## src/rtl/msrh_freelist_pkg.sv

```systemverilog
// Core-wide configuration shared by the rename-stage free lists.
// msrh_conf_pkg holds build knobs; msrh_pkg derives widths from them.
package msrh_conf_pkg;
    localparam int RV_BRU_ENTRY_SIZE = 4;
    localparam int DISP_SIZE         = 2;
endpackage

package msrh_pkg;
    localparam int FLIST_SIZE = 32;
    // IDs 0..31 are architectural; each dispatch lane owns FLIST_SIZE more.
    localparam int RNID_W =
        $clog2(32 + msrh_conf_pkg::DISP_SIZE * FLIST_SIZE);
endpackage

```

## src/rtl/msrh_freelist_if.sv

```systemverilog
// Rename <-> free-list bundle: push/pop of RNIDs plus branch snapshots.
// master = rename stage, slave = free list.
interface msrh_freelist_if #(
    parameter int SIZE    = msrh_pkg::FLIST_SIZE,
    parameter int WIDTH   = msrh_pkg::RNID_W,
    parameter int BR_TAGS = msrh_conf_pkg::RV_BRU_ENTRY_SIZE
);
    localparam int CW = $clog2(SIZE) + 1;
    localparam int TW = $clog2(BR_TAGS);

    logic             i_push;
    logic [WIDTH-1:0] i_push_id;
    logic             i_pop;
    logic [WIDTH-1:0] o_pop_id;
    logic             o_is_empty;
    logic [CW-1:0]    o_count;
    logic             i_br_snap_valid;
    logic [TW-1:0]    i_br_snap_tag;
    logic             i_br_restore;
    logic [TW-1:0]    i_br_restore_tag;

    modport master (
        output i_push, i_push_id, i_pop,
        output i_br_snap_valid, i_br_snap_tag,
        output i_br_restore, i_br_restore_tag,
        input  o_pop_id, o_is_empty, o_count
    );

    modport slave (
        input  i_push, i_push_id, i_pop,
        input  i_br_snap_valid, i_br_snap_tag,
        input  i_br_restore, i_br_restore_tag,
        output o_pop_id, o_is_empty, o_count
    );
endinterface

```

## src/rtl/msrh_freelist.sv

```systemverilog
// Circular free list of physical-register IDs with per-branch head
// snapshots so a mispredict can hand back everything renamed since.
module msrh_freelist #(
    parameter int SIZE    = msrh_pkg::FLIST_SIZE,
    parameter int WIDTH   = msrh_pkg::RNID_W,
    parameter int INIT    = 0,
    parameter int BR_TAGS = msrh_conf_pkg::RV_BRU_ENTRY_SIZE
) (
    input logic            i_clk,
    input logic            i_reset,
    msrh_freelist_if.slave fl
);
    localparam int AW = $clog2(SIZE);
    localparam int PW = AW + 1;

    logic [WIDTH-1:0] mem  [SIZE];
    logic [PW-1:0]    snap [BR_TAGS];
    logic [PW-1:0]    head;
    logic [PW-1:0]    tail;
    logic [PW-1:0]    head_nxt;

    // Restore overrides the pop; snapshots capture this same value.
    always_comb begin
        head_nxt = head + PW'(fl.i_pop);
        if (fl.i_br_restore) begin
            head_nxt = snap[fl.i_br_restore_tag];
        end
    end

    always_ff @(posedge i_clk) begin
        if (i_reset) begin
            head <= '0;
            tail <= PW'(SIZE);
            for (int k = 0; k < SIZE; k++) begin
                mem[k] <= WIDTH'(INIT + k);
            end
            for (int t = 0; t < BR_TAGS; t++) begin
                snap[t] <= '0;
            end
        end else begin
            head <= head_nxt;
            if (fl.i_push) begin
                mem[tail[AW-1:0]] <= fl.i_push_id;
                tail              <= tail + PW'(1);
            end
            if (fl.i_br_snap_valid) begin
                snap[fl.i_br_snap_tag] <= head_nxt;
            end
        end
    end

    assign fl.o_pop_id   = mem[head[AW-1:0]];
    assign fl.o_count    = tail - head;
    assign fl.o_is_empty = (head == tail);

    always_ff @(posedge i_clk) begin
        if (!i_reset) begin
            assert (!(fl.i_push && !fl.i_pop &&
                      fl.o_count == PW'(SIZE)));
        end
    end
endmodule

```

## src/flat_wrapper.sv

```systemverilog
// flat-port wrapper written by rule: the top's interface ports become plain ports
module msrh_freelist_flat 
#(
    parameter int SIZE    = msrh_pkg::FLIST_SIZE,
    parameter int WIDTH   = msrh_pkg::RNID_W,
    parameter int INIT    = 0,
    parameter int BR_TAGS = msrh_conf_pkg::RV_BRU_ENTRY_SIZE
)
  (i_clk, i_reset, fl_i_push, fl_i_push_id, fl_i_pop, fl_i_br_snap_valid, fl_i_br_snap_tag, fl_i_br_restore, fl_i_br_restore_tag, fl_o_pop_id, fl_o_is_empty, fl_o_count);
  msrh_freelist_if #(.SIZE(SIZE), .WIDTH(WIDTH), .BR_TAGS(BR_TAGS)) fl_i ();
  input logic i_clk;
  input logic i_reset;
  input wire logic [$bits(fl_i.i_push)-1:0] fl_i_push;
  input wire logic [$bits(fl_i.i_push_id)-1:0] fl_i_push_id;
  input wire logic [$bits(fl_i.i_pop)-1:0] fl_i_pop;
  input wire logic [$bits(fl_i.i_br_snap_valid)-1:0] fl_i_br_snap_valid;
  input wire logic [$bits(fl_i.i_br_snap_tag)-1:0] fl_i_br_snap_tag;
  input wire logic [$bits(fl_i.i_br_restore)-1:0] fl_i_br_restore;
  input wire logic [$bits(fl_i.i_br_restore_tag)-1:0] fl_i_br_restore_tag;
  output wire logic [$bits(fl_i.o_pop_id)-1:0] fl_o_pop_id;
  output wire logic [$bits(fl_i.o_is_empty)-1:0] fl_o_is_empty;
  output wire logic [$bits(fl_i.o_count)-1:0] fl_o_count;
  assign fl_i.i_push = fl_i_push;
  assign fl_i.i_push_id = fl_i_push_id;
  assign fl_i.i_pop = fl_i_pop;
  assign fl_i.i_br_snap_valid = fl_i_br_snap_valid;
  assign fl_i.i_br_snap_tag = fl_i_br_snap_tag;
  assign fl_i.i_br_restore = fl_i_br_restore;
  assign fl_i.i_br_restore_tag = fl_i_br_restore_tag;
  assign fl_o_pop_id = fl_i.o_pop_id;
  assign fl_o_is_empty = fl_i.o_is_empty;
  assign fl_o_count = fl_i.o_count;
  msrh_freelist #(.SIZE(SIZE), .WIDTH(WIDTH), .INIT(INIT), .BR_TAGS(BR_TAGS)) u_core (.i_clk(i_clk), .i_reset(i_reset), .fl(fl_i));
endmodule
```

## config.mk

```make
export PLATFORM = ihp-sg13g2
export DESIGN_NAME = msrh_freelist_flat
export DESIGN_NICKNAME = d
export VERILOG_FILES = /design/src/rtl/msrh_freelist_pkg.sv /design/src/rtl/msrh_freelist_if.sv /design/src/rtl/msrh_freelist.sv /design/src/flat_wrapper.sv
export SDC_FILE = /design/constraint.sdc
export NUM_CORES = 1
export LEC_CHECK = 0
export BUFFER_PORTS_ARGS = -buffer_cell sg13g2_buf_4
export CORE_MARGIN = 22
export CORE_UTILIZATION = 35
export DETAILED_ROUTE_END_ITERATION = 10
export HOLD_SLACK_MARGIN = 0.1
export SYNTH_ARGS = -nofsm -noshare
export SYNTH_HDL_FRONTEND = slang
export SYNTH_SLANG_ARGS = --single-unit
```

## constraint.sdc

```tcl
create_clock -name i_clk -period 1.8 [get_ports i_clk]
set_input_delay 0.54 -clock i_clk [delete_from_list [all_inputs] [get_ports i_clk]]
set_output_delay 0.54 -clock i_clk [all_outputs]
set_load 0.005 [all_outputs]
```

* After elaboration in Yosys (flattened, before gate mapping)
Memories as Yosys holds them, arrays and structs flattened. A register that Yosys moved wholly into a read port is not among the register bits. Cells that the tools add are included.
Cells by class: $add $sub $neg 3, eq/ne operators 1, muxes and demuxes 16, reduce and logical (&&, ||, !) cells 2
Operators with widths (number):
- $mux 6 | 2
- $mux 1 | 10
- $mux 5 | 2
- $mux 7 | 1
- $reduce_or 7->1 | 1
- $add 6x1->6 | 1
- $add 6x1->6 const B | 1
- $eq 6x6->1 | 1
- $reduce_or 6->1 | 1
- $sub 6x6->6 | 1
- $mux 2 | 1
Storage, ports and cells: flip-flop bits (word level) 12, RAM bits 248, input bits 17, word-level logic and storage cells 26, memories 2
Memories:
- u_core.mem | words 32, bits a word 7, rd ports 1, clocked after Yosys merged registers in 1, write ports 32, RTL line msrh_freelist.sv:16 | logic [WIDTH-1:0] mem [SIZE];
- u_core.snap | words 4, bits a word 6, rd ports 1, clocked after Yosys merged registers in 0, write ports 4, RTL line msrh_freelist.sv:17 | logic [PW-1:0] snap [BR_TAGS];

* Depth between registers and ports, before layout
Gate-level depths: netlist of run 1.
depth in word-level cells 5, mapped depth 9, depth with buffers taken out 5

* Least setup slack after synthesis of run 1
OpenSTA, ideal clock, no wires.
kind register -> output, start point register u_core.head[2] (netlist name), end point output fl_o_pop_id[1], data arrival time 0.934 ns, required time 1.260 ns, path slack 0.326 ns, cell stages (with the launch flop) 7, path through dfrbpq_1 -> buf_4 -> buf_4 -> buf_8 -> mux4_1 -> a22oi_1 -> nand3_1
RTL lines:
- end, declared | RTL line flat_wrapper.sv:20 | output wire logic [$bits(fl_i.o_pop_id)-1:0] fl_o_pop_id;

* Worst setup path after layout of run 1
start point register u_core.head[0], end point output fl_o_count[4]
On the way: word-level cells in the longest chain between the ends 1
Ends and longest elaborated chain:
- start, declared | RTL line msrh_freelist.sv:18 | logic [PW-1:0] head;
- start signal, assigned | RTL line msrh_freelist.sv:41 | head <= head_nxt;
- $sub 6x6->6 | RTL line msrh_freelist.sv:53 | assign fl.o_count = tail - head;
- end, declared | RTL line flat_wrapper.sv:22 | output wire logic [$bits(fl_i.o_count)-1:0] fl_o_count;
Every way passes these cells.

==> results of run 1 <==
power by group through the flow:
stage	sequential [mW]	combinational, mW	clock (mW)
2_1_floorplan	7.68	0.371	0
3_3_place_gp	7.69	0.592	0
3_5_place_dp	7.69	0.595	0
4_1_cts	7.63	0.628	5.44
5_1_grt	7.63	0.698	5.64
6_report	7.63	0.637	5.40
through the flow:
step | instances | instance area (µm²) | power, mW
final | 1798 | 29900 | 13.7
after global routing | 1798 | 29900 | 14.0
after CTS | 1798 | 29900 | 13.7
after detailed placement | 1743 | 27400 | 8.29
after global placement | 1741 | 27400 | 8.28
after floorplan | 1645 | 26400 | 8.05
cells in the mapped netlist:
master / instances / area, µm²
or3_1: 3 / 38.1
or2_1: 6 / 54.4
mux2_1: 73 / 1320
xnor2_1: 15 / 218
a21o_1: 2 / 25.4
and3_1: 2 / 25.4
nor2b_2: 6 / 76.2
o21ai_1: 180 / 1630
nand3b_1: 2 / 25.4
and4_1: 1 / 14.5
nor3_1: 61 / 553
inv_1: 13 / 70.8
dfrbpq_1: 260 / 12700
nor2b_1: 24 / 218
nor2_2: 18 / 196
nand2b_1: 14 / 127
mux4_1: 34 / 1300
nand2_1: 265 / 1920
nand3_1: 45 / 408
a221oi_1: 2 / 29.0
buf_8: 17 / 401
nand4_1: 1 / 10.9
nand2_2: 17 / 185
buf_2: 38 / 345
inv_2: 2 / 14.5
a22oi_1: 21 / 228
and2_1: 10 / 90.7
buf_1: 56 / 406
nor4_1: 17 / 185
xor2_1: 5 / 72.6
nor2_1: 83 / 602
nor3_2: 7 / 114
buf_4: 19 / 276
a21oi_1: 66 / 599
tiehi: 1 / 7.26
per-layer routing:
metal	routed length, µm	vias to the layer above	track usage
Metal5	0	-	0
Metal4	1010	0	0.000452
Metal3	22700	201	0.113
Metal2	26700	4867	0.167
Metal1	-	5536	-
final timing paths:
kind | startpoint | endpoint | slack [ns] | cells past startpoint
worst max-delay path | u_core.head[0]$_SDFF_PP0_ | fl_o_count[4] | -0.33 | 11
worst min-delay path | u_core.mem[16][2]$_SDFFCE_PN0P_ | u_core.mem[16][2]$_SDFFCE_PN0P_ | 0.28 | 2
worst max register to register | u_core.tail[1]$_SDFFE_PP0P_ | u_core.mem[7][6]$_SDFFCE_PN0P_ | 0.18 | 8
worst min register to register | u_core.mem[16][2]$_SDFFCE_PN0P_ | u_core.mem[16][2]$_SDFFCE_PN0P_ | 0.28 | 2
worst reg2reg max path, delay by kind of cell (launching register included):
family / cells / stage delay, ns
simple gates: 3 / 0.41
compound gates: 1 / 0.05
flops: 1 / 0.25
buf+inv: 4 / 0.78
final cells by class:
| cell class | instances | share of cell area |
|---|---|---|
| repair buffers | 233 | 0.0893 |
| inverters | 15 | 0.00285 |
| clock inverters | 1 | 0.000364 |
| multi-input cells | 980 | 0.351 |
| clock buffers | 49 | 0.0677 |
| flip-flops and latches | 260 | 0.426 |
| tie cells | 260 | 0.0630 |
cell families (layout without fill, tap and decap cells):
group	Yosys count	count (layout)	share of synthesized area
AO/OA/AOI/OAI	271	271	0.102
XOR/XNOR	20	20	0.0118
buffers and inverters	145	298	0.0617
flip-flops	260	260	0.519
multiplexers	107	107	0.107
other	1	260	0.000296
AND/OR/NAND/NOR	582	582	0.198
registers in the layout, indices dropped and copies added (netlist names):
signal and cells:
u_core.mem 224, u_core.snap 24, u_core.head 6, u_core.tail 6
what timing repair did:
action	in CTS	in global routing
setup buffers	9	2
setup endpoints to repair	12	13
pin swaps	21	11
gates resized for setup	56	17
==> results_dict.tcl, run 1 <==
set metrics [dict create \
    fin_ws_ns -0.333 \
    utilization 0.434 \
    fin_crit_ns 2.13 \
    clkTransAtPathRegs_ns 0.03 \
    ys_types 35 \
    worstPathMaxFanout 6 \
    wl_per_cell_um 28.0 \
    dieArea_mm2 0.0953 \
    hold_buffers 0 \
    violations "negative setup slack" \
    crit_chain "buf_1 -> buf_8 -> buf_8 -> nor2b_2 -> a221oi_1 -> buf_1 -> nor3_2 -> buf_1 -> a21oi_2 -> xor2_1 -> buf_4" \
    required_ns 1.26 \
    startpoint_type "flip-flop" \
    insertion_delay_ns 0.32 \
    pwr-share-clk 0.395 \
    yosys_register_bits 260 \
    h-tree-depth 3 \
    slew_viol_final 0 \
    critPathBufInv 6 \
    pin_count 31 \
    status "finished, violations left" \
    seq_power_share 0.558 \
    cts_tree "built" \
    syn_area_per_cell_um2 17.7 \
    fmax_mhz 469 \
    hp-class "reg2reg" \
    critPathSlowestCell "a221oi_1" \
    powerDensity_mw_per_mm2 456 \
    hold_viol_final 0 \
    slew_headroom 0.862 \
    netlist_instances 1386 \
    area_growth_pct 22.0 \
    grt_pass1_wl_um 76800 \
    multi_input_area_mm2 0.0105 \
    worst_clock_skew_ns 0.0105 \
    holdWs_ns 0.285 \
    grt_start_max_net_pins 9 \
    start_util 0.356 \
    nets 1809 \
    switching_power_mw 2.20 \
    end_kind "output pin" \
    antenna_left 0 \
    drv_fanout 0 \
    fillers 4091 \
    layout_common_cells "nand2_1 (265), tiehi (260), dfrbpq_1 (256)" \
    vias 10600 \
    grt_util_all_layers 0.0689 \
    seq_area_mm2 0.0127 \
    timing_worst_setup_path_type "reg2out" \
    grt.overflow.total 0 \
    crit_family "buffers and inverters" \
    syn-cell-area_mm2 0.0245 \
    synth-seq-area-share 0.519 \
    yosysWarningCount 1 \
    routed_via_density 5.90 \
    core.rowCount 69 \
    grt_pass1_vias 10900 \
    n_antenna_cell 0 \
    coreArea_mm2 0.0690 \
    final_common_cell "nand2_1" \
    wl_um 50400 \
    drc 0 \
    pre_cts_slack_ns -0.509 \
    cts_made_buffers 42 \
    combPwrFrac 0.047 \
    clk_path_buf_depth 3 \
    die_x_um 309 \
    drt_pre_antenna_iters 4 \
    tns_ns -2.84 \
    max_stage_delay_ns 0.21 \
    p_int_mw 11.5 \
    cts_root_buf "buf_8" \
    period_share 1.18 \
    clock_sinks 260 \
    maxCapViolCount 0 \
    peakVddDrop_v 0.00754 \
    io_buffers 30 \
    rsz0062_at_grt "true" \
    swShare 0.161 \
    drt_iter0_markers 533 \
    tightestPinTransition_ns 0.345 \
    tap_cells 0 \
    dp_hpwl_um 38600 \
    worstPathArrival_ns 1.59 \
    cpMostUsedCell "buf_1" \
    leakagePower_nw 2620 \
    routabilityCongestion 0.471 \
    antenna_found_initial 0 \
    die_h_um 309 \
    finalSetupViolCount 11 \
    drive_gt1_frac 0.140 \
]
(Power assumes the default switching activity.)
==> run 2: changes to the inputs <==
--- a/config.mk
+++ b/config.mk
@@ -7,7 +7,7 @@
 export LEC_CHECK = 0
 export BUFFER_PORTS_ARGS = -buffer_cell sg13g2_buf_4
 export CORE_MARGIN = 22
-export CORE_UTILIZATION = 35
+export CORE_UTILIZATION = 45
 export DETAILED_ROUTE_END_ITERATION = 10
 export HOLD_SLACK_MARGIN = 0.1
 export SYNTH_ARGS = -nofsm -noshare
==> results_dict.tcl, run 2 (synthesis gave the netlist of run 1 again) <==
set metrics [dict create \
    required_ns 1.26 \
    critPathSlowestCell "dfrbpq_2" \
    grt_start_max_net_pins 9 \
    die_h_um 277 \
    grt_pass1_wl_um 76900 \
    r2r-end "u_core.mem[2][0]$_SDFFCE_PN0P_" \
    crit_family "simple AND/OR/NAND/NOR gates" \
    min_to "u_core.mem[10][0]$_SDFFCE_PN0P_" \
    n_antenna_cell 0 \
    worst_clock_skew_ns 0.00626 \
    wl_metal3_um 22300 \
    hp-class "reg2reg" \
    vias 10600 \
    top_layer "Metal5" \
    routed_via_density 5.89 \
    placed_area_mm2 0.0274 \
    violations "negative setup slack" \
    fin_crit_ns 2.09 \
    cts_made_buffers 42 \
    drc 0 \
    r2r_start "u_core.tail[1]$_SDFFE_PP0P_" \
    clkTransAtPathRegs_ns 0.03 \
    drt_iter0_markers 478 \
    leakagePower_nw 1670 \
    tightestPinTransition_ns 0.402 \
    top_register "u_core.mem" \
    hold_viol_final 0 \
    rsz0062_at_grt "true" \
    grt_pass1_vias 10900 \
    io_buffers 30 \
    max_stage_delay_ns 0.28 \
    grt.overflow.total 0 \
    pin_count 31 \
    cts_tree "built" \
    status "finished, violations left" \
    slew_headroom 0.840 \
    drt_pre_antenna_iters 4 \
    slew_viol_final 0 \
    critPathBufInv 2 \
    start_util 0.456 \
    routabilityCongestion 0.474 \
    h-tree-depth 3 \
    fmax_mhz 479 \
    wl_per_cell_um 28.0 \
    peakVddDrop_v 0.00715 \
    drive_gt1_frac 0.143 \
    final_common_cell "nand2_1" \
    insertion_delay_ns 0.31 \
    finalSetupViolCount 11 \
    utilization 0.559 \
    largest_reg_flops 224 \
    p_total_mw 13.7 \
    core.rowCount 61 \
    timing_worst_setup_path_type "reg2out" \
    wl_um 50300 \
    period_share 1.16 \
    hold_buffers 0 \
    reg2reg_slack_ns 0.30 \
    design_area_mm2 0.0300 \
    dp_hpwl_um 38200 \
    cts_root_buf "buf_8" \
    drv_fanout 0 \
    layout_common_cells "nand2_1 (265), tiehi (260), dfrbpq_1 (256)" \
    powerDensity_mw_per_mm2 455 \
    maxCapViolCount 0 \
    tns_ns -2.18 \
    crit_chain "or2_1 -> buf_8 -> nor2_2 -> nor4_2 -> a22oi_1 -> nand3_1 -> buf_4" \
    hp-start "u_core.mem[10][0]$_SDFFCE_PN0P_" \
    area_growth_pct 22.5 \
    antenna_left 0 \
    antenna_found_initial 0 \
    coreArea_mm2 0.0538 \
    holdWs_ns 0.289 \
    whs_path_depth 2 \
    grt_util_all_layers 0.0853 \
    route.metal4.wl_um 1410 \
    fin_ws_ns -0.289 \
    worstPathArrival_ns 1.55 \
    layout.cells.non_filler 1795 \
    worstPathMaxFanout 7 \
    clock_sinks 260 \
    drt-metal2-wl_um 26600 \
    dieArea_mm2 0.0770 \
    r2r_cells 7 \
    clk_path_buf_depth 3 \
    nets 1806 \
    end_kind "output pin" \
    startpoint_type "flip-flop" \
    die_x_um 277 \
    tap_cells 0 \
    pre_cts_slack_ns -0.0811 \
    placed_cells 1739 \
    top_regs "u_core.mem: 224 flops, u_core.snap: 24 flops" \
]
-- run 2: cell types whose count changed in the layout (fill, tap and decap cells not counted), sizes merged --
cell	delta
buf	-3
-- run 2: worst max-delay path by stage --
stage	startpoint	endpoint	depth (start not counted)
6_report	u_core.head[1]$_SDFF_PP0_	fl_o_pop_id[0]	7
3_5_place_dp	u_core.head[1]$_SDFF_PP0_	fl_o_pop_id[5]	9
2_1_floorplan	u_core.head[2]$_SDFF_PP0_	fl_o_pop_id[1]	6
4_1_cts	u_core.head[1]$_SDFF_PP0_	fl_o_pop_id[0]	7
5_1_grt	u_core.head[0]$_SDFF_PP0_	fl_o_pop_id[5]	9
3_3_place_gp	u_core.head[1]$_SDFF_PP0_	fl_o_pop_id[3]	8
-- run 2: power breakdown --
group / total (mW) / switching (mW) / internal, mW
clock network: 5.40 / 1.82 / 3.59
logic: 0.631 / 0.372 / 0.259
registers: 7.63 / 0.0178 / 7.62
total: 13.7 / 2.21 / 11.5
-- run 2: metal layers --
layer	up-vias	GRT usage
Metal3	192	0.139
Metal1	5539	-
Metal4	2	0.000617
Metal5	-	0
Metal2	4843	0.209
-- run 2: what timing repair did --
item	CTS	global route
setup buffers	6	1
resized for setup	71	21
setup endpoints to repair	13	12
hold endpoints to repair	0	0
pin swaps	20	9
-- run 2: cell type report --
type | count | area [µm²]
Clock buffer | 49 | 2030
Clock inverter | 1 | 10.9
Fill cell | 2894 | 23700
Inverter | 15 | 85.3
Multi-Input combinational cell | 980 | 10500
Sequential cell | 260 | 12700
Tie cell | 260 | 1890
Timing Repair Buffer | 230 | 2750
-- run 2: tightest hold or removal path, delay by kind of cell (launching register included) --
family,cells,cell delay (ns)
and+or+nand+nor,1,0.04
DFF,1,0.17
AOI/OAI and AO/OA,1,0.04
==> run 3: changes to the inputs <==
--- a/config.mk
+++ b/config.mk
@@ -6,10 +6,13 @@
 export NUM_CORES = 1
 export LEC_CHECK = 0
 export BUFFER_PORTS_ARGS = -buffer_cell sg13g2_buf_4
+export CELL_PAD_IN_SITES_DETAIL_PLACEMENT = 1
+export CELL_PAD_IN_SITES_GLOBAL_PLACEMENT = 1
 export CORE_MARGIN = 22
 export CORE_UTILIZATION = 45
 export DETAILED_ROUTE_END_ITERATION = 10
 export HOLD_SLACK_MARGIN = 0.1
+export PLACE_DENSITY = 0.71
 export SYNTH_ARGS = -nofsm -noshare
 export SYNTH_HDL_FRONTEND = slang
 export SYNTH_SLANG_ARGS = --single-unit
==> results_dict.tcl, run 3 (synthesis gave the netlist of run 1 again) <==
set metrics [dict create \
    maxCapViolCount 0 \
    grt_util_metal2 0.237 \
    wl_um 56200 \
    drc 0 \
    cts_tree "built" \
    coreArea_mm2 0.0538 \
    hold_buffers 0 \
    grt_pass1_wl_um 85700 \
    violations "negative setup slack" \
    tap_cells 0 \
    tightestPinTransition_ns 0.358 \
    timing_worst_setup_path_type "reg2out" \
    antenna_found_initial 0 \
    drt_iter0_markers 456 \
    grt.overflow.total 0 \
    core.rowCount 61 \
    rsz0062_at_grt "true" \
    grt_util_all_layers 0.0958 \
    fin_crit_ns 2.13 \
    pre_cts_slack_ns -0.108 \
    drv_fanout 0 \
    period_share 1.19 \
    wl_per_cell_um 31.0 \
    clk_path_buf_depth 3 \
    vias 10800 \
    dp_hpwl_um 42500 \
    use_metal4 0.00123 \
    final_common_cell "nand2_1" \
    placed_area_mm2 0.0276 \
    top_regs "u_core.mem: 224 flops, u_core.snap: 24 flops" \
    max_stage_delay_ns 0.21 \
    route.metal4.wl_um 1060 \
    io_buffers 30 \
    startpoint_type "flip-flop" \
    finalSetupViolCount 10 \
    design_area_mm2 0.0303 \
    slew_headroom 0.857 \
    drive_gt1_frac 0.147 \
    start_util 0.456 \
    gr-usage-metal3 0.153 \
    cts_made_buffers 42 \
    fin_ws_ns -0.333 \
    largest_reg_flops 224 \
    n_antenna_cell 0 \
    h-tree-depth 3 \
    slew_viol_final 0 \
    nets 1824 \
    p_total_mw 13.7 \
    dieArea_mm2 0.0770 \
    drt-metal2-wl_um 30200 \
    area_growth_pct 23.4 \
    hp-class "reg2reg" \
    layout_common_cells "nand2_1 (265), tiehi (260), dfrbpq_1 (257)" \
    hold_viol_final 0 \
    insertion_delay_ns 0.31 \
    clock_sinks 260 \
    fmax_mhz 469 \
    wl_metal3_um 25000 \
    cts_root_buf "buf_8" \
    routabilityCongestion 0.479 \
    worstPathMaxFanout 8 \
    antenna_left 0 \
    leakagePower_nw 1500 \
    required_ns 1.26 \
    die_h_um 277 \
    critPathSlowestCell "dfrbpq_2" \
    tns_ns -2.62 \
    top_register "u_core.mem" \
    end_kind "output pin" \
    clkTransAtPathRegs_ns 0.03 \
    grt_start_max_net_pins 9 \
    busiest_layer "Metal2" \
    drt_pre_antenna_iters 4 \
    powerDensity_mw_per_mm2 454 \
    grt_pass1_vias 11600 \
    pin_count 31 \
    cpMostUsedCell "buf_1" \
    crit_chain "buf_1 -> nand2b_1 -> buf_8 -> buf_1 -> nor2_1 -> nor4_1 -> a22oi_1 -> nand3_1 -> buf_4" \
    worst_clock_skew_ns 0.00948 \
    worstPathArrival_ns 1.59 \
    peakVddDrop_v 0.0126 \
    routed_via_density 5.93 \
    die_x_um 277 \
    status "finished, violations left" \
]
==> run 3: cell count changes in the layout (fill, tap and decap cells not counted), moves of 2 or more <==
| cell | change |
|---|---|
| buf_1 | +5 |
| buf_2 | +4 |
| buf_4 | +3 |
| buf_8 | +7 |
| nor2_1 | +6 |
| nor2_2 | -6 |
| nor4_1 | -2 |
| nor4_2 | +2 |
==> run 3: metal layers <==
| layer | up-vias | share of wire |
|---|---|---|
| Metal5 | - | 0.00018 |
| Metal4 | 2 | 0.019 |
| Metal3 | 128 | 0.44 |
| Metal2 | 5046 | 0.54 |
| Metal1 | 5579 | - |
==> run 3: area by class of cell <==
| type | count | area [µm²] |
|---|---|---|
| clock buffers | 49 | 2030 |
| clock inverters | 1 | 10.9 |
| fillers | 3413 | 23500 |
| inverters | 15 | 85.3 |
| multi-input cells | 980 | 10500 |
| flip-flops and latches | 260 | 12700 |
| tie cells | 260 | 1890 |
| repair buffers | 248 | 2990 |
==> run 3: path summary, 6_finish.rpt <==
check | from | endpoint | slack (ns) | cells after the start
hold reg to reg | u_core.mem[8][2]$_SDFFCE_PN0P_ | u_core.mem[8][2]$_SDFFCE_PN0P_ | 0.29 | 2
setup / recovery | u_core.head[1]$_SDFF_PP0_ | fl_o_pop_id[4] | -0.33 | 9
setup reg to reg | u_core.tail[0]$_SDFFE_PP0P_ | u_core.mem[1][5]$_SDFFCE_PN0P_ | 0.30 | 8
hold / removal | u_core.mem[8][2]$_SDFFCE_PN0P_ | u_core.mem[8][2]$_SDFFCE_PN0P_ | 0.29 | 2
==> run 3: power by group <==
group          internal, mW  switching, mW
Sequential             7.61         0.0193
Clock                  3.59           1.83
Combinational         0.283          0.401
Total                  11.5           2.25
==> run 3: worst max-delay path, delay by kind of cell, from the launching register on <==
family                 cells  cell delay, ns
buffers and inverters      4            0.42
and+or+nand+nor            4            0.46
DFF                        1            0.21
AOI/OAI and AO/OA          1            0.20
==> run 3: metrics by stage <==
stage | hold WS [ns] | util | cells
after floorplan | 0.266 | - | 1645
after global placement | 0.275 | 0.513 | 1753
after detailed placement | 0.280 | 0.513 | 1753
after CTS | 0.287 | 0.560 | 1806
after global routing | 0.302 | 0.563 | 1813
final | 0.285 | 0.563 | 1813
==> run 3: timing repair <==
item | 4_1_cts | 5_1_grt
setup buffers | 8 | 13
pin swaps | 31 | 29
gates resized for setup | 63 | 25
endpoints found under the setup margin | 13 | 13
